This run uses the ASAP7 PDK with modified .lib files. The gates' delay, capacitance and power values were changed, so the results differ from those of the original ASAP7. The other PDK files (.lef, .gds, wire RC) are unchanged.

### config.mk
export PLATFORM = asap7
export DESIGN_NAME = multicycle_sequencer
export DESIGN_NICKNAME = d
export VERILOG_FILES = /design/src/rtl/multicycle_sequencer.sv
export SDC_FILE = /design/constraint.sdc
export NUM_CORES = 1
export LEC_CHECK = 0
export ABC_AREA = 1
export BUFFER_PORTS_ARGS = -buffer_cell BUFx2_ASAP7_75t_R
export CORE_MARGIN = 1
export CORE_UTILIZATION = 58
export CORNER = TC
export CTS_BUF_LIST = BUFx8_ASAP7_75t_R
export DETAILED_ROUTE_END_ITERATION = 12
export GPL_ROUTABILITY_DRIVEN = 0
export PLACE_DENSITY_LB_ADDON = 0.1
export SLEW_MARGIN = 15
export SYNTH_ARGS = -nofsm -noshare
export SYNTH_HDL_FRONTEND = slang
export SYNTH_SLANG_ARGS = --single-unit
export TC_NLDM_LIB_FILES = /design/modified/asap7sc7p5t_AO_RVT_TT_nldm_211120.lib /design/modified/asap7sc7p5t_INVBUF_RVT_TT_nldm_220122.lib /design/modified/asap7sc7p5t_OA_RVT_TT_nldm_211120.lib /design/modified/asap7sc7p5t_SIMPLE_RVT_TT_nldm_211120.lib /design/modified/asap7sc7p5t_SEQ_RVT_TT_nldm_220123.lib
### constraint.sdc
# times in ps, capacitances in fF
create_clock -name clk -period 465 [get_ports clk]
set_input_delay 139.5 -clock clk [delete_from_list [all_inputs] [get_ports clk]]
set_output_delay 139.5 -clock clk [all_outputs]
set_load 0.5 [all_outputs]
### src/rtl/multicycle_sequencer.sv
// Multi-cycle FETCH/DECODE/EXEC/MEM/WB control FSM for the 8-bit CPU; min 4 cycles per instruction (LW 5).
// Memory backpressure via mem_req/mem_ready: stalls in FETCH/MEM, and MEM_WAIT_MAX idle cycles -> sticky ERROR.
module multicycle_sequencer #(
  parameter int CNT_W        = 8,
  parameter int MEM_WAIT_MAX = 15
) (
  input  logic             clk,
  input  logic             reset,
  input  logic             run,
  input  logic [1:0]       opcode,
  input  logic             mem_ready,
  output logic             mem_req,
  output logic             mem_we,
  output logic             ir_load,
  output logic             pc_en,
  output logic             reg_write,
  output logic             alu_src,
  output logic             reg_write_src,
  output logic             busy,
  output logic             err,
  output logic [2:0]       state,
  output logic [CNT_W-1:0] instr_count
);

  localparam int WAIT_W = $clog2(MEM_WAIT_MAX + 1);

  localparam logic [1:0] opRType = 2'b00;
  localparam logic [1:0] opLw    = 2'b01;
  localparam logic [1:0] opSw    = 2'b10;

  typedef enum logic [2:0] {
    IDLE   = 3'd0,
    FETCH  = 3'd1,
    DECODE = 3'd2,
    EXEC   = 3'd3,
    MEM    = 3'd4,
    WB     = 3'd5,
    ERROR  = 3'd7
  } stateT;

  stateT             stateQ;
  logic [1:0]        opQ;
  logic [WAIT_W-1:0] waitCnt;
  logic [CNT_W-1:0]  instrCnt;
  logic              waitLimit;

  // The cycle that would push waitCnt up to MEM_WAIT_MAX is the last one allowed.
  assign waitLimit = (waitCnt == WAIT_W'(MEM_WAIT_MAX - 1));

  always_ff @(posedge clk) begin
    if (reset) begin
      stateQ   <= IDLE;
      opQ      <= '0;
      waitCnt  <= '0;
      instrCnt <= '0;
    end else begin
      case (stateQ)
        IDLE: begin
          if (run) begin
            stateQ  <= FETCH;
            waitCnt <= '0;
          end
        end
        FETCH: begin
          if (mem_ready) begin
            stateQ  <= DECODE;
            waitCnt <= '0;
          end else if (waitLimit) begin
            stateQ <= ERROR;
          end else begin
            waitCnt <= waitCnt + 1'b1;
          end
        end
        DECODE: begin
          opQ    <= opcode;
          stateQ <= EXEC;
        end
        EXEC: begin
          if (opQ == opLw || opQ == opSw) begin
            stateQ  <= MEM;
            waitCnt <= '0;
          end else begin
            stateQ <= WB;
          end
        end
        MEM: begin
          if (mem_ready) begin
            waitCnt <= '0;
            if (opQ == opSw) begin
              instrCnt <= instrCnt + 1'b1;
              stateQ   <= run ? FETCH : IDLE;
            end else begin
              stateQ <= WB;
            end
          end else if (waitLimit) begin
            stateQ <= ERROR;
          end else begin
            waitCnt <= waitCnt + 1'b1;
          end
        end
        WB: begin
          instrCnt <= instrCnt + 1'b1;
          waitCnt  <= '0;
          stateQ   <= run ? FETCH : IDLE;
        end
        ERROR:   stateQ <= ERROR;
        default: stateQ <= IDLE;
      endcase
    end
  end

  // Strobes decode from the registered state; only the fetch-accept pulse looks at mem_ready.
  assign state         = stateQ;
  assign mem_req       = (stateQ == FETCH) || (stateQ == MEM);
  assign mem_we        = (stateQ == MEM) && (opQ == opSw);
  assign ir_load       = (stateQ == FETCH) && mem_ready;
  assign pc_en         = (stateQ == FETCH) && mem_ready;
  assign reg_write     = (stateQ == WB);
  assign alu_src       = (stateQ == MEM) ||
                         (((stateQ == EXEC) || (stateQ == WB)) && (opQ != opRType));
  assign reg_write_src = (stateQ == WB) && (opQ == opLw);
  assign busy          = (stateQ == FETCH) || (stateQ == DECODE) || (stateQ == EXEC) ||
                         (stateQ == MEM) || (stateQ == WB);
  assign err           = (stateQ == ERROR);
  assign instr_count   = instrCnt;

endmodule

### asap7_excerpts/config.mk
# Excerpt of asap7/config.mk
# A value set with ?= is a default, which the design's own settings replace.
export DONT_USE_CELLS          = *x1p*_ASAP7* *xp*_ASAP7*
export DONT_USE_CELLS          += SDF* ICG*
export IO_PLACER_H             ?= M4
export IO_PLACER_V             ?= M5
export PLACE_DENSITY ?= 0.60
export MIN_ROUTING_LAYER       ?= M2
export MIN_CLK_ROUTING_LAYER   ?= M4
export MAX_ROUTING_LAYER       ?= M7
### asap7_excerpts/tech.lef
# Excerpt of asap7/lef/asap7_tech_1x_201209.lef
LAYER M2
  TYPE ROUTING ;
  DIRECTION HORIZONTAL ;
  WIDTH 0.018 ;
  PITCH 0.045 0.036 ;
END M2
LAYER M3
  TYPE ROUTING ;
  DIRECTION VERTICAL ;
  PITCH 0.036 ;
  WIDTH 0.018 ;
END M3
LAYER M4
  TYPE ROUTING ;
  DIRECTION HORIZONTAL ;
  PITCH 0.048 ;
  WIDTH 0.024 ;
END M4
LAYER M5
  TYPE ROUTING ;
  DIRECTION VERTICAL ;
  PITCH 0.048 ;
  WIDTH 0.024 ;
END M5
LAYER M6
  TYPE ROUTING ;
  DIRECTION HORIZONTAL ;
  PITCH 0.064 ;
  WIDTH 0.032 ;
END M6
LAYER M7
  TYPE ROUTING ;
  DIRECTION VERTICAL ;
  PITCH 0.064 ;
  WIDTH 0.032 ;
  TYPE ROUTING ;
  DIRECTION VERTICAL ;
END M7
# Excerpt of asap7/lef/asap7sc7p5t_28_R_1x_220121a.lef
SITE asap7sc7p5t
  CLASS CORE ;
  SIZE 0.054 BY 0.270 ;
END asap7sc7p5t
### asap7_excerpts/setRC.tcl
# Excerpt of asap7/setRC.tcl
# Resistance in kohm and capacitance in fF, per um of wire. Final timing uses extracted values instead.
set_layer_rc -layer M2 -resistance 4.62311E-02 -capacitance 1.84542E-01
set_layer_rc -layer M3 -resistance 3.63251E-02 -capacitance 1.53955E-01
set_layer_rc -layer M4 -resistance 2.03083E-02 -capacitance 1.89434E-01
set_layer_rc -layer M5 -resistance 1.93005E-02 -capacitance 1.71593E-01
set_layer_rc -layer M6 -resistance 1.18619E-02 -capacitance 1.76146E-01
set_layer_rc -layer M7 -resistance 1.25311E-02 -capacitance 1.47030E-01
set_wire_rc -signal -resistance 3.23151E-02 -capacitance 1.73323E-01
set_wire_rc -clock -resistance 5.13971E-02 -capacitance 1.44549E-01
### asap7_excerpts/modified/cells.lib
/* Modified .lib (not the original ASAP7 values) */
/* Excerpt of the modified library that the flow read. It holds, for a selection of cell families,
   the type with the most total area after synthesis of run 1. Some cells of the worst setup path
   after layout of run 1 are included. Some of that path's arcs have their delay table, with only
   the index points near the path's slews and loads. Further tables are examples, with their first
   few index points only. All files have the units and conditions of the first. Everything else is
   left out. */
/* /design/modified/asap7sc7p5t_AO_RVT_TT_nldm_211120.lib (modified) */
library (asap7sc7p5t_AO_RVT_TT_nldm_211120) {
  delay_model : table_lookup;
  capacitive_load_unit (1,ff);
  leakage_power_unit : "1pW";
  time_unit : "1ps";
  voltage_unit : "1V";
  input_threshold_pct_fall : 50;
  input_threshold_pct_rise : 50;
  nom_voltage : 0.7;
  output_threshold_pct_fall : 50;
  output_threshold_pct_rise : 50;
  slew_lower_threshold_pct_fall : 10;
  slew_lower_threshold_pct_rise : 10;
  slew_upper_threshold_pct_fall : 90;
  slew_upper_threshold_pct_rise : 90;
  lu_table_template (delay_template_7x7_x1) {
    variable_1 : input_net_transition;
    variable_2 : total_output_net_capacitance;
  }
  cell (AO21x1_ASAP7_75t_R) {
    area : 0.08748;
    pin (Y) {
      direction : output;
      function : "(A1 * A2) + (B)";
      max_capacitance : 46.08;
      timing () {
        related_pin : "A1";
        timing_sense : positive_unate;
        timing_type : combinational;
        cell_rise (delay_template_7x7_x1) {
          index_1 ("10, 20, 40, 80");
          index_2 ("0.72, 1.44");
          values ( \
            "29.6121, 35.0594", \
            "33.0012, 38.4542", \
            "38.2927, 43.839", \
            "45.6557, 51.3681" \
          );
        }
      }
    }
    pin (A1) {
      direction : input;
      capacitance : 0.600507;
    }
    pin (A2) {
      direction : input;
      capacitance : 0.615622;
    }
    pin (B) {
      direction : input;
      capacitance : 0.616396;
    }
  }
  cell (AOI21x1_ASAP7_75t_R) {
    area : 0.11664;
    leakage_power () {
      value : 91.4105;
    }
    pin (Y) {
      direction : output;
      function : "(!A1 * !B) + (!A2 * !B)";
      max_capacitance : 23.04;
    }
    pin (A1) {
      direction : input;
      capacitance : 1.20152;
    }
    pin (A2) {
      direction : input;
      capacitance : 1.04035;
    }
    pin (B) {
      direction : input;
      capacitance : 1.22512;
    }
  }
}
/* /design/modified/asap7sc7p5t_INVBUF_RVT_TT_nldm_220122.lib (modified) */
library (asap7sc7p5t_INVBUF_RVT_TT_nldm_211120) {
  lu_table_template (delay_template_7x7_x1) {
    variable_1 : input_net_transition;
    variable_2 : total_output_net_capacitance;
  }
  cell (BUFx3_ASAP7_75t_R) {
    area : 0.08748;
    pin (Y) {
      direction : output;
      function : "A";
      max_capacitance : 92.16;
      timing () {
        related_pin : "A";
        timing_sense : positive_unate;
        timing_type : combinational;
        cell_rise (delay_template_7x7_x1) {
          index_1 ("20, 40");
          index_2 ("1.44, 2.88, 5.76");
          values ( \
            "40.5946, 45.3135, 53.6524", \
            "50.9979, 55.8573, 64.3357" \
          );
        }
      }
    }
    pin (A) {
      direction : input;
      capacitance : 0.761804;
    }
  }
  cell (BUFx6f_ASAP7_75t_R) {
    area : 0.1458;
    leakage_power () {
      value : 335.603;
    }
    pin (Y) {
      direction : output;
      function : "A";
      max_capacitance : 184.32;
    }
    pin (A) {
      direction : input;
      capacitance : 1.45547;
    }
  }
  cell (INVx1_ASAP7_75t_R) {
    area : 0.04374;
    leakage_power () {
      value : 20.4635;
    }
    pin (Y) {
      direction : output;
      function : "!A";
      max_capacitance : 46.08;
      timing () {
        related_pin : "A";
        timing_sense : negative_unate;
        timing_type : combinational;
        cell_rise (delay_template_7x7_x1) {
          index_1 ("5, 10");
          index_2 ("0.72, 1.44, 2.88");
          values ( \
            "9.67001, 13.7777, 21.8057", \
            "12.1791, 16.2623, 24.2381" \
          );
        }
      }
    }
    pin (A) {
      direction : input;
      capacitance : 0.650924;
    }
  }
}
/* /design/modified/asap7sc7p5t_OA_RVT_TT_nldm_211120.lib (modified) */
library (asap7sc7p5t_OA_RVT_TT_nldm_211120) {
  lu_table_template (delay_template_7x7_x1) {
    variable_1 : input_net_transition;
    variable_2 : total_output_net_capacitance;
  }
  cell (OA21x2_ASAP7_75t_R) {
    area : 0.10206;
    leakage_power () {
      value : 81.7981;
    }
    pin (Y) {
      direction : output;
      function : "(A1 * B) + (A2 * B)";
      max_capacitance : 92.16;
      timing () {
        related_pin : "A1";
        timing_sense : positive_unate;
        timing_type : combinational;
        cell_rise (delay_template_7x7_x1) {
          index_1 ("5, 10");
          index_2 ("1.44, 2.88, 5.76");
          values ( \
            "40.1767, 47.2013, 59.3936", \
            "43.0736, 50.0934, 62.2706" \
          );
        }
      }
    }
    pin (A1) {
      direction : input;
      capacitance : 0.654527;
    }
    pin (A2) {
      direction : input;
      capacitance : 0.690171;
    }
    pin (B) {
      direction : input;
      capacitance : 0.675732;
    }
  }
}
/* /design/modified/asap7sc7p5t_SIMPLE_RVT_TT_nldm_211120.lib (modified) */
library (asap7sc7p5t_SIMPLE_RVT_TT_nldm_211120) {
  lu_table_template (delay_template_7x7_x1) {
    variable_1 : input_net_transition;
    variable_2 : total_output_net_capacitance;
  }
  power_lut_template (power_template_7x7_x1) {
    variable_1 : input_transition_time;
    variable_2 : total_output_net_capacitance;
  }
  cell (AND3x1_ASAP7_75t_R) {
    area : 0.08748;
    leakage_power () {
      value : 40.304;
    }
    pin (Y) {
      direction : output;
      function : "(A * B * C)";
      max_capacitance : 46.08;
      timing () {
        related_pin : "A";
        timing_sense : positive_unate;
        timing_type : combinational;
        cell_rise (delay_template_7x7_x1) {
          index_1 ("5, 10, 20");
          index_2 ("0.72, 1.44, 2.88");
          values ( \
            "26.7219, 31.3364, 39.2281", \
            "28.3028, 32.975, 40.7761", \
            "31.7994, 36.3373, 44.2152" \
          );
        }
      }
      internal_power () {
        related_pin : "C";
        rise_power (power_template_7x7_x1) {
          index_1 ("5, 10, 20");
          index_2 ("0.72, 1.44, 2.88");
          values ( \
            "0.120187, 0.12543, 0.131065", \
            "0.116235, 0.121238, 0.126906", \
            "0.110408, 0.114947, 0.117763" \
          );
        }
      }
    }
    pin (A) {
      direction : input;
      capacitance : 0.766682;
    }
    pin (B) {
      direction : input;
      capacitance : 0.71892;
    }
    pin (C) {
      direction : input;
      capacitance : 0.717977;
    }
  }
  cell (NAND2x1_ASAP7_75t_R) {
    area : 0.08748;
    leakage_power () {
      value : 42.8807;
    }
    pin (Y) {
      direction : output;
      function : "(!A) + (!B)";
      max_capacitance : 46.08;
      timing () {
        related_pin : "B";
        timing_sense : negative_unate;
        timing_type : combinational;
        cell_rise (delay_template_7x7_x1) {
          index_1 ("20, 40");
          index_2 ("0.72, 1.44, 2.88");
          values ( \
            "23.689, 29.8682, 40.3197", \
            "31.6411, 40.0719, 53.1974" \
          );
        }
      }
    }
    pin (A) {
      direction : input;
      capacitance : 1.23773;
    }
    pin (B) {
      direction : input;
      capacitance : 1.23791;
    }
  }
  cell (NOR2x1_ASAP7_75t_R) {
    area : 0.08748;
    leakage_power () {
      value : 32.8251;
    }
    pin (Y) {
      direction : output;
      function : "(!A * !B)";
      max_capacitance : 46.08;
      timing () {
        related_pin : "A";
        timing_sense : negative_unate;
        timing_type : combinational;
        cell_rise (delay_template_7x7_x1) {
          index_1 ("5, 10");
          index_2 ("0.72, 1.44, 2.88");
          values ( \
            "10.7305, 13.9744, 20.3647", \
            "12.469, 15.7384, 22.162" \
          );
        }
      }
      internal_power () {
        related_pin : "B";
        rise_power (power_template_7x7_x1) {
          index_1 ("5, 10, 20");
          index_2 ("0.72, 1.44, 2.88");
          values ( \
            "0.289663, 0.29534, 0.299419", \
            "0.280479, 0.289215, 0.291638", \
            "0.274174, 0.278828, 0.284" \
          );
        }
      }
    }
    pin (A) {
      direction : input;
      capacitance : 1.38188;
    }
    pin (B) {
      direction : input;
      capacitance : 1.40371;
    }
  }
  cell (OR3x1_ASAP7_75t_R) {
    area : 0.08748;
    leakage_power () {
      value : 71.1263;
    }
    pin (Y) {
      direction : output;
      function : "(A) + (B) + (C)";
      max_capacitance : 46.08;
      timing () {
        related_pin : "A";
        timing_sense : positive_unate;
        timing_type : combinational;
        cell_rise (delay_template_7x7_x1) {
          index_1 ("5, 10, 20");
          index_2 ("0.72, 1.44");
          values ( \
            "20.0901, 24.7111", \
            "22.6204, 27.2327", \
            "26.9617, 31.5851" \
          );
        }
      }
    }
    pin (A) {
      direction : input;
      capacitance : 0.727556;
    }
    pin (B) {
      direction : input;
      capacitance : 0.680266;
    }
    pin (C) {
      direction : input;
      capacitance : 0.680618;
    }
  }
  cell (XOR2x2_ASAP7_75t_R) {
    area : 0.16038;
    leakage_power () {
      value : 93.3251;
    }
    pin (Y) {
      direction : output;
      function : "(A * !B) + (!A * B)";
      max_capacitance : 92.16;
      timing () {
        related_pin : "A";
        timing_sense : positive_unate;
        timing_type : combinational;
        when : "!B";
        cell_rise (delay_template_7x7_x1) {
          index_1 ("5, 10, 20");
          index_2 ("1.44, 2.88");
          values ( \
            "33.8201, 39.5558", \
            "35.5912, 41.323", \
            "38.8751, 44.5802" \
          );
        }
      }
    }
    pin (A) {
      direction : input;
      capacitance : 1.2063;
    }
    pin (B) {
      direction : input;
      capacitance : 1.27336;
    }
  }
}
/* /design/modified/asap7sc7p5t_SEQ_RVT_TT_nldm_220123.lib (modified) */
library (asap7sc7p5t_SEQ_RVT_TT_nldm_220123) {
  lu_table_template (delay_template_7x7) {
    variable_1 : input_net_transition;
    variable_2 : total_output_net_capacitance;
  }
  power_lut_template (passive_power_template_7x1) {
    variable_1 : input_transition_time;
  }
  cell (DFFHQNx1_ASAP7_75t_R) {
    area : 0.2916;
    leakage_power () {
      value : 96.4895;
    }
    pin (QN) {
      direction : output;
      function : "IQN";
      max_capacitance : 46.08;
    }
    pin (CLK) {
      direction : input;
      capacitance : 0.536452;
      internal_power () {
        when : "(!D * !QN)";
        fall_power (passive_power_template_7x1) {
          index_1 ("5, 10, 20");
          values ( \
            "0.682866, 0.678782, 0.671762" \
          );
        }
      }
    }
    pin (D) {
      direction : input;
      capacitance : 0.631469;
    }
    ff (IQN,IQNN) {
      clocked_on : "CLK";
      next_state : "!D";
    }
  }
  cell (DFFHQNx2_ASAP7_75t_R) {
    area : 0.30618;
    pin (QN) {
      direction : output;
      function : "IQN";
      max_capacitance : 92.16;
      timing () {
        related_pin : "CLK";
        timing_sense : non_unate;
        timing_type : rising_edge;
        cell_fall (delay_template_7x7) {
          index_1 ("20, 40, 80");
          index_2 ("5.76, 11.52");
          values ( \
            "144.822, 170.497", \
            "155.411, 181.091", \
            "170.028, 195.716" \
          );
        }
      }
    }
    pin (CLK) {
      direction : input;
      capacitance : 0.536591;
    }
    pin (D) {
      direction : input;
      capacitance : 0.631703;
    }
    ff (IQN,IQNN) {
      clocked_on : "CLK";
      next_state : "!D";
    }
  }
}
# results with the modified .lib
# The excerpt's cells in the synthesized netlist of run 1
# synth_cells_by_type
cell_type	count	area_um2
DFFHQNx1	17	4.957
NOR2x1	33	2.887
AND3x1	20	1.750
INVx1	27	1.181
AOI21x1	9	1.050
OA21x2	10	1.021
XOR2x2	6	0.962
BUFx6f	2	0.292
AO21x1	3	0.262
NAND2x1	2	0.175
OR3x1	2	0.175
BUFx3	1	0.087
types not in the excerpt (16)	36	4.564
total	168	19.362

# Cell delays on the worst setup path of the routed design of run 1
# With extracted wires. A load is pins plus wire; the timer also models wire resistance, so a delay can differ from the table's value at that load.
# layout_path_start
path_type	register -> output
launch_clk_at_ps	95.5
# layout_path_arcs
cell_type	pins	edges	wire_delay_in_ps	input_transition_ps	output_load_fF	cell_delay_ps	out_arrival_ps
DFFHQNx2	CLK -> QN	rise -> fall	0.0	30.0	9.55	166.6	262.1
BUFx3	A -> Y	fall -> fall	0.4	104.5	2.28	83.4	345.8
NAND2x1	B -> Y	fall -> rise	0.2	27.0	0.91	28.3	374.4
AO21x1	A1 -> Y	rise -> rise	0.1	34.9	0.79	37.5	411.9
BUFx3	A -> Y	rise -> rise	0.1	20.4	0.62	38.1	450.1
# layout_capture
arrival_time_ps	450.2
required_ps	325.5
path_slack_ps	-124.7

# results with the modified .lib
==> results of run 1 <==
## routing by layer
metal  wire [um]  up-vias  GRT usage  part of all wire
M7             0        -          0                 0
M4            18       25    0.01681             0.046
M1             -      624          -                 -
M3           206       64     0.1773              0.53
M5            19        0    0.02544             0.049
M6             0        0          0                 0
M2           143      793     0.1563              0.37
## metrics by stage
step           setup slack [ps]  TNS (ps)  cells  instance area, um^2    util
6_report                 -124.7     -1170    263                25.79  0.7947
5_1_grt                  -130.7     -1341    263                25.79  0.7947
4_1_cts                  -118.6     -1051    255                24.96  0.7691
2_1_floorplan             25.47         0    168                19.36       -
3_3_place_gp             -28.45    -159.1    244                23.05  0.7102
3_5_place_dp             -34.84    -220.2    244                23.05  0.7102
## power breakdown
group	total (W)	switching (W)	internal [W]
combinational	0.0000332	0.0000163	0.0000169
clock	0.0000438	0.0000164	0.0000274
sequential	0.0000539	0.00000127	0.0000527
total	0.000131	0.0000339	0.0000970
## cells in the final DEF, fill, tap and decap left out
cell type	instances
INVx1	27
INVx6	1
AO21x1	3
AND4x1	1
INVx2	4
DFFHQNx2	1
NOR3x2	1
NOR3x1	5
NOR2x2	5
DFFHQNx1	16
AND3x1	19
AND3x2	2
OAI21x1	1
INVx8	2
BUFx3	25
OA21x2	10
AND2x4	4
BUFx6f	12
NAND2x1	2
AND2x2	8
INVx3	1
BUFx2	17
AOI21x1	9
OR3x1	2
XOR2x2	6
BUFx8	3
NOR2x1	32
XNOR2x2	1
AND3x4	1
## sequential cells by signal, indices dropped and copies added (netlist names)
name and count:
instr_count 8, state 3, waitCnt 4, opQ 2
## worst min-delay path by stage
stage	from	endpoint	slack [ps]	depth (start not counted)
floorplan	instr_count[6]	instr_count[6]	129	3
global placement	instr_count[7]	instr_count[7]	131	3
detailed placement	instr_count[7]	instr_count[7]	134	3
CTS	reset	instr_count[4]	88	2
global route	reset	instr_count[4]	88	2
finish	opcode[1]	opQ[1]	88	2
## worst max-delay path, delay by kind of cell, from the launching register on
family / cells / cell delay [ps]
buffers and inverters: 2 / 121
and+or+nand+nor: 1 / 28
AOI/OAI and AO/OA: 1 / 37
DFF: 1 / 167
## final cells by class
| type | instances | share of cell area |
|---|---|---|
| clock buffer | 3 | 0.02035 |
| inverter | 34 | 0.07179 |
| sequential | 17 | 0.1928 |
| timing repair buffer | 54 | 0.2007 |
| tap | 42 | 0.04748 |
| multi-input combinational | 112 | 0.4652 |
| clock inverter | 1 | 0.001696 |
## cell families (layout without fill, tap and decap cells)
| kind of cell | after synthesis | in the layout | share of synthesized area |
|---|---|---|---|
| compound gates | 23 | 23 | 0.1265 |
| xor+xnor | 7 | 7 | 0.05798 |
| flops | 17 | 17 | 0.2560 |
| buf+inv | 40 | 92 | 0.1355 |
| simple gates | 81 | 82 | 0.4239 |
## repair_timing
action,in CTS,in global routing
pin swaps,2,2
setup buffers,7,7
gates resized for setup,24,4
cloned,0,1
setup endpoints to repair,18,26
==> flow_summary.yaml, run 1 <==
clocking:
  clkTransAtPathRegs_ps: 30
  cts_made_buffers: 3
  cts_tree: "built"
  clock_latency_ps: 96
  cts-root-buf: "BUFx8"
  cts_hold_buf: 0
  htreeDepth: 1
  cts_buffer_depth: 2
  cts_sinks: 17
global_routing:
  grt_pass1_wl_um: 616
  track_usage: 0.07779
  grt_max_degree: 10
  gr-total-overflow: 0
  grt_pass1_vias: 1484
synth:
  synthesis.area_um2: 19.36
  synth_nets: 174
  ys_seq_area_frac: 0.2560
  synth_most_common_cell: "NOR2x1"
  avgSynthCellArea_um2: 0.1152
  synth_common_cells: "NOR2x1, INVx1, AND3x1"
  synthFlopType: "DFFHQNx1"
  ys_warn_count: 1
  synth_cell_type_count: 28
  netlist_instances: 168
  synth_top_area_frac: 0.2560
  synthArstFlopShare: 0
  ys_seq_elements: 17
  yosys.area.top_type: "DFFHQNx1"
  synth_area_leaders: "DFFHQNx1, NOR2x1, AND3x1, INVx1, AOI21x1"
critical_path:
  r2r_cells: 10
  crit_type: "reg -> out"
  r2r_slack_ps: -32
  crit_path_end: "busy"
  crit_chain: "BUFx3, NAND2x1, AO21x1, BUFx3"
  r2r_end: "waitCnt[2]"
  critPathMaxFanout: 6
  cp.required_ps: 326
  cp_slowest_stage_delay_ps: 167
  critPathLaunchType: "flop"
  cp_slowest_cell: "DFFHQNx2"
  cp_common_cell: "BUFx3"
  crit_start: "state[1]"
  cp-end-kind: "primary output"
  r2r_start: "state[0]"
  crit_arrival_ps: 450
timing:
  fin_worst_hold_slack_ps: 87.86
  rsz0062_at_grt: "true"
  setup_viol: 17
  slew_headroom: 0.6187
  drv_slew: 0
  fmax_mhz: 1696
  skew_ps: 3.737
  post-route-period-util: 1.268
  fin_crit_ps: 589.7
  worst_slack_ps: -124.7
  tightest_slew_ps: 122.0
  hold_viol: 0
run_status:
  outcome: "finished with violations"
  violations: "negative setup slack"
floorplan:
  start_util: 0.5966
  row_count: 21
  die_w_um: 7.777
  core-area_um2: 32.46
  boundaryPins: 26
  die_area_um2: 60.48
  dieHeight_um: 7.777
power:
  powerDensity_nw_per_um2: 5077
  p_leak_nw: 17.15
  power_w: 0.0001309
  ir_worst_vdd_mv: 3.713
detailed_routing:
  routed_wl_um: 389
  num_vias: 1506
  drt_iter0_markers: 15
  drt-vias-per-instance: 5.726
  detail_route.wl_per_cell_um: 1.479
  drc: 0
  ant_nets: 0
  drt_pre_antenna_iters: 2
finish:
  nets: 228
  syn_to_final_growth_pct: 33.21
  multiInputGateArea_um2: 12.00
  n_fill_cell: 159
  antenna_cells: 0
  layout-drive-gt1-share: 0.4706
  final-seq-area_um2: 4.972
place:
  io_buffers: 25
  hpwl_um: 265.2
hold_path:
  hp-class: "in -> reg"
flow_run:
  maxCapViolCount: 0
Note: power is estimated with default switching activity, not from simulation.
==> run 2, diff against run 1 <==
--- a/config.mk
+++ b/config.mk
@@ -6,6 +6,7 @@
 export NUM_CORES = 1
 export LEC_CHECK = 0
 export ABC_AREA = 1
+export ABC_CLOCK_PERIOD_IN_PS = 465
 export BUFFER_PORTS_ARGS = -buffer_cell BUFx2_ASAP7_75t_R
 export CORE_MARGIN = 1
 export CORE_UTILIZATION = 58
@@ -19,3 +20,4 @@
 export SYNTH_HDL_FRONTEND = slang
 export SYNTH_SLANG_ARGS = --single-unit
 export TC_NLDM_LIB_FILES = /design/modified/asap7sc7p5t_AO_RVT_TT_nldm_211120.lib /design/modified/asap7sc7p5t_INVBUF_RVT_TT_nldm_220122.lib /design/modified/asap7sc7p5t_OA_RVT_TT_nldm_211120.lib /design/modified/asap7sc7p5t_SIMPLE_RVT_TT_nldm_211120.lib /design/modified/asap7sc7p5t_SEQ_RVT_TT_nldm_220123.lib
+export TNS_END_PERCENT = 5
# results with the modified .lib
==> run 2 against run 1 <==
Effect of this change:
- the run still ends with negative setup slack unresolved
- flip-flop and latch count unchanged
- total power fell by 2.2%
- cell area is 4.4% lower
- final cell count shrank 4.2%
- utilization decreased by 3.5 points
- clock-buffer cell count unchanged
- critical path depth unchanged
- highest routed layer unchanged
==> flow_summary.yaml, run 2 (same netlist as run 1, synthesis figures left out) <==
finish:
  nets: 217
  largest_reg_flops: 8
  mostFrequentLayoutCell: "NOR2x1"
  post-route-util: 0.7597
  antenna_cells: 0
  final_area_um2: 24.65
  layout-drive-gt1-share: 0.4524
  final_cell_mix: "NOR2x1, INVx1, BUFx3"
  syn_to_final_growth_pct: 27.34
global_routing:
  m4_usage: 0.01751
  gr-total-overflow: 0
  grt_max_degree: 10
  grt_util_m2: 0.1501
  top_usage_layer: "M3"
  m3_usage: 0.1643
  track_usage: 0.07388
  grt_pass1_vias: 1441
  grt_pass1_wl_um: 591
detailed_routing:
  wl_m3_um: 179
  detail_route.wl_per_cell_um: 1.353
  drc: 0
  drt-vias-per-instance: 5.810
  wl_m4_um: 23
  wl_m2_um: 121
  routed_wl_um: 341
  drt_iter0_markers: 19
  drt_pre_antenna_iters: 2
  num_vias: 1464
  ant_nets: 0
critical_path:
  crit_chain: "BUFx3, NAND2x1, AO21x1, BUFx3"
  cp.required_ps: 326
  crit_type: "reg -> out"
  cp_slowest_stage_delay_ps: 166
  critPathBufInv: 2
  cp_slowest_cell: "DFFHQNx2"
  critPathMaxFanout: 6
  path_delay_family: "flip-flops"
  cp_common_cell: "BUFx3"
  critPathLaunchType: "flop"
  cp-end-kind: "primary output"
  crit_arrival_ps: 449
power:
  p_leak_nw: 15.21
  intPower_w: 0.00009558
  clockPowerShare: 0.337
  p_comb_frac: 0.242
  p_sw_w: 0.00003243
  seq_power_share: 0.421
  netSwitchingFraction: 0.2533
  ir_worst_vdd_mv: 3.655
  powerDensity_nw_per_um2: 5193
  power_w: 0.0001280
timing:
  fmax_mhz: 1698
  rsz0062_at_grt: "true"
  post-route-period-util: 1.267
  fin_crit_ps: 589.0
  slew_headroom: 0.6182
  hold_viol: 0
  skew_ps: 3.908
  setup_viol: 18
  worst_slack_ps: -124.0
  tns_ps: -1107
  drv_slew: 0
  tightest_slew_ps: 122.2
floorplan:
  boundaryPins: 26
  die_area_um2: 60.48
  die_w_um: 7.777
  start_util: 0.5966
  dieHeight_um: 7.777
  row_count: 21
  core-area_um2: 32.46
clocking:
  cts_tree: "built"
  cts_made_buffers: 3
  cts_buffer_depth: 2
  htreeDepth: 1
  clock_latency_ps: 96
  clkTransAtPathRegs_ps: 29
  cts_sinks: 17
  cts_hold_buf: 0
  cts-root-buf: "BUFx8"
place:
  placed_cell_area_um2: 23.05
  io_buffers: 25
  hpwl_um: 265.2
flow_run:
  maxCapViolCount: 0
run_status:
  violations: "negative setup slack"
  outcome: "finished with violations"
hold_path:
  hp-class: "in -> reg"
-- run 2: changes by cell type in the layout (fill, tap and decap cells not counted) --
| cell | before | now |
|---|---|---|
| BUFx3 | 25 | 20 |
| BUFx6f | 12 | 9 |
| BUFx2 | 17 | 15 |
| AND2x4 | 4 | 3 |
| INVx1 | 27 | 25 |
| INVx2 | 4 | 6 |
-- run 2: path summary, 6_finish.rpt --
path,startpoint,end,slack [ps],cells after the start
worst max-delay path,state[1],busy,-124,4
worst min-delay path,reset,instr_count[4],88,2
worst max register to register,state[0],waitCnt[0],-28,10
worst min register to register,instr_count[7],instr_count[7],134,3
-- run 2: cell type report --
class,count,area [um^2]
Multi-Input combinational cell,111,11.85
Fill cell,164,7.800
Sequential cell,17,4.972
Timing Repair Buffer,44,4.155
Inverter,34,1.881
Tap cell,42,1.225
Clock buffer,3,0.5249
Clock inverter,1,0.04374
-- run 2: per-layer routing --
| layer | part of all wire | vias up |
|---|---|---|
| M7 | 0 | - |
| M6 | 0 | 0 |
| M5 | 0.050 | 0 |
| M4 | 0.067 | 23 |
| M3 | 0.52 | 71 |
| M2 | 0.35 | 769 |
| M1 | - | 601 |
-- run 2: stage by stage --
stage	cells	setup WS, ps	hold WS (ps)
final	252	-124.0	88.28
after global routing	252	-130.5	88.12
after CTS	252	-118.6	87.92
after detailed placement	244	-34.84	134.2
after global placement	244	-28.45	130.9
after floorplan	168	25.47	128.7
-- run 2: what timing repair did --
action                                  4_1_cts  5_1_grt
setup buffers                                 4        0
resized for setup                            19        9
endpoints found under the setup margin       18       28
endpoints found under the hold margin         0        0
pin swaps                                     2        2
-- run 2: power groups by stage --
stage          clock network (W)  logic [W]  registers (W)
6_report               0.0000431  0.0000310      0.0000539
5_1_grt                0.0000451  0.0000321      0.0000540
4_1_cts                0.0000437  0.0000300      0.0000539
3_5_place_dp                   0  0.0000270      0.0000561
3_3_place_gp                   0  0.0000269      0.0000560
2_1_floorplan                  0  0.0000208      0.0000559
-- run 2: worst register-to-register path, stage by stage (launching register included) --
cell      delay, ps
DFFHQNx1        122
BUFx3            77
INVx8            19
AND3x1           45
NOR2x2           21
BUFx6f           51
BUFx6f           50
NOR3x1           16
AND3x1           38
NOR2x1           19
NOR2x1           15
==> run 3, diff against run 2 <==
--- a/config.mk
+++ b/config.mk
@@ -7,7 +7,7 @@
 export LEC_CHECK = 0
 export ABC_AREA = 1
 export ABC_CLOCK_PERIOD_IN_PS = 465
-export BUFFER_PORTS_ARGS = -buffer_cell BUFx2_ASAP7_75t_R
+export BUFFER_PORTS_ARGS = -buffer_cell BUFx4_ASAP7_75t_R
 export CORE_MARGIN = 1
 export CORE_UTILIZATION = 58
 export CORNER = TC
@@ -15,6 +15,7 @@
 export DETAILED_ROUTE_END_ITERATION = 12
 export GPL_ROUTABILITY_DRIVEN = 0
 export PLACE_DENSITY_LB_ADDON = 0.1
+export SKIP_CTS_REPAIR_TIMING = 1
 export SLEW_MARGIN = 15
 export SYNTH_ARGS = -nofsm -noshare
 export SYNTH_HDL_FRONTEND = slang
# results with the modified .lib
==> run 3 against run 2 <==
Effect of this change:
- the flow still finishes with violations (negative setup slack)
- worst hold slack better by 5.5 ps
- clock power is 5.8% higher
- final cell count is 1.2% higher
- total power is 1.6% higher
- maximum frequency is 1.9% lower
- flip-flop and latch count stayed put
- setup slack worse by 11 ps
- wire length is 0.88% higher
- critical path type unchanged
- critical endpoint is now alu_src
==> flow_summary.yaml, run 3 (same netlist as run 1, synthesis figures left out) <==
finish:
  largest_reg_flops: 8
  n_fill_cell: 161
  stdcell_count: 255
  layout-drive-gt1-share: 0.4930
  post-route-util: 0.7947
  nets: 220
  mostFrequentLayoutCell: "NOR2x1"
  antenna_cells: 0
  syn_to_final_growth_pct: 33.21
  final_cell_mix: "NOR2x1, INVx1, AND3x1"
detailed_routing:
  drt_iter0_markers: 8
  wl_m4_um: 17
  drt_pre_antenna_iters: 2
  drt-vias-per-instance: 5.565
  routed_wl_um: 344
  num_vias: 1419
  detail_route.wl_per_cell_um: 1.349
  wl_m3_um: 181
  wl_m2_um: 133
  top_layer: "M5"
  drc: 0
  ant_nets: 0
clocking:
  cts_buffer_depth: 2
  clock_latency_ps: 96
  cts-root-buf: "BUFx8"
  clkTransAtPathRegs_ps: 31
  cts_sinks: 17
  cts_made_buffers: 3
  htreeDepth: 1
  cts_tree: "built"
critical_path:
  cp.required_ps: 326
  crit_type: "reg -> out"
  critPathMaxFanout: 6
  cp_slowest_cell: "DFFHQNx2"
  critPathLaunchType: "flop"
  crit_arrival_ps: 461
  cp_common_cell: "BUFx6f"
  cp_slowest_stage_delay_ps: 152
  cp-end-kind: "primary output"
  crit_chain: "BUFx6f, INVx6, NOR2x2, AO21x1, AND2x2, BUFx6f"
power:
  ir_worst_vdd_mv: 3.409
  powerDensity_nw_per_um2: 5042
  p_leak_nw: 17.92
  power_w: 0.0001300
timing:
  fin_crit_ps: 600.1
  slew_headroom: 0.6243
  fmax_mhz: 1666
  setup_viol: 16
  post-route-period-util: 1.291
  rsz0062_at_grt: "true"
  skew_ps: 3.039
  drv_slew: 0
  hold_viol: 0
  tightest_slew_ps: 120.2
  tns_ps: -1180
  worst_slack_ps: -135.1
place:
  hpwl_um: 273.7
  dpl.cell_count: 247
  io_buffers: 25
hold_path:
  hp-class: "in -> reg"
global_routing:
  grt_max_degree: 11
  grt_pass1_wl_um: 562
  grt_pass1_vias: 1444
  track_usage: 0.07262
  gr-total-overflow: 0
floorplan:
  dieHeight_um: 7.777
  row_count: 21
  boundaryPins: 26
  core-area_um2: 32.46
  die_w_um: 7.777
  die_area_um2: 60.48
  start_util: 0.5966
run_status:
  violations: "negative setup slack"
  outcome: "finished with violations"
flow_run:
  maxCapViolCount: 0
==> run 3: cell types whose count changed in the layout (fill, tap and decap cells not counted), sizes merged <==
cell  delta
BUF      +3
==> run 3: layer usage <==
metal,vias to the layer above,GRT usage
M1,607,-
M2,731,0.1414
M3,58,0.1611
M4,23,0.02171
M5,0,0.02834
M6,0,0
M7,-,0
==> run 3: power breakdown <==
group	leakage (nW)	switching [W]	internal [W]	total [W]
clock	0.618	0.0000177	0.0000279	0.0000456
sequential	1.61	0.00000102	0.0000526	0.0000537
combinational	15.7	0.0000154	0.0000153	0.0000307
==> run 3: critical path, delay by kind of cell (launching register included) <==
family                 cells  cell delay [ps]
and+or+nand+nor            2               45
DFF                        1              152
AOI/OAI and AO/OA          1               43
buffers and inverters      3              122
==> run 3: worst paths after layout <==
| kind | cells past startpoint | to | startpoint | slack, ps |
|---|---|---|---|---|
| worst max-delay path | 6 | alu_src | state[1] | -135 |
| worst min-delay path | 2 | instr_count[6] | reset | 94 |
| worst min register to register | 3 | instr_count[1] | instr_count[1] | 133 |
| worst max register to register | 10 | waitCnt[2] | state[0] | -19 |
==> run 3: cell type report <==
type,instances,area (um^2),share of cell area
Multi-Input combinational cell,111,11.81,0.4579
Timing Repair Buffer,47,5.205,0.2018
Sequential cell,17,4.986,0.1933
Inverter,34,1.968,0.07631
Tap cell,42,1.225,0.04748
Clock buffer,3,0.5249,0.02035
Clock inverter,1,0.07290,0.002826
==> run 3: metrics by stage <==
step / setup WS, ps / hold WS (ps) / cell area, um^2
6_report: -135.1 / 93.82 / 25.79
4_1_cts: -159.3 / 93.66 / 24.70
3_3_place_gp: -39.14 / 130.7 / 24.10
2_1_floorplan: 25.47 / 128.7 / 19.36
3_5_place_dp: -44.21 / 132.7 / 24.10
5_1_grt: -143.9 / 92.64 / 25.79
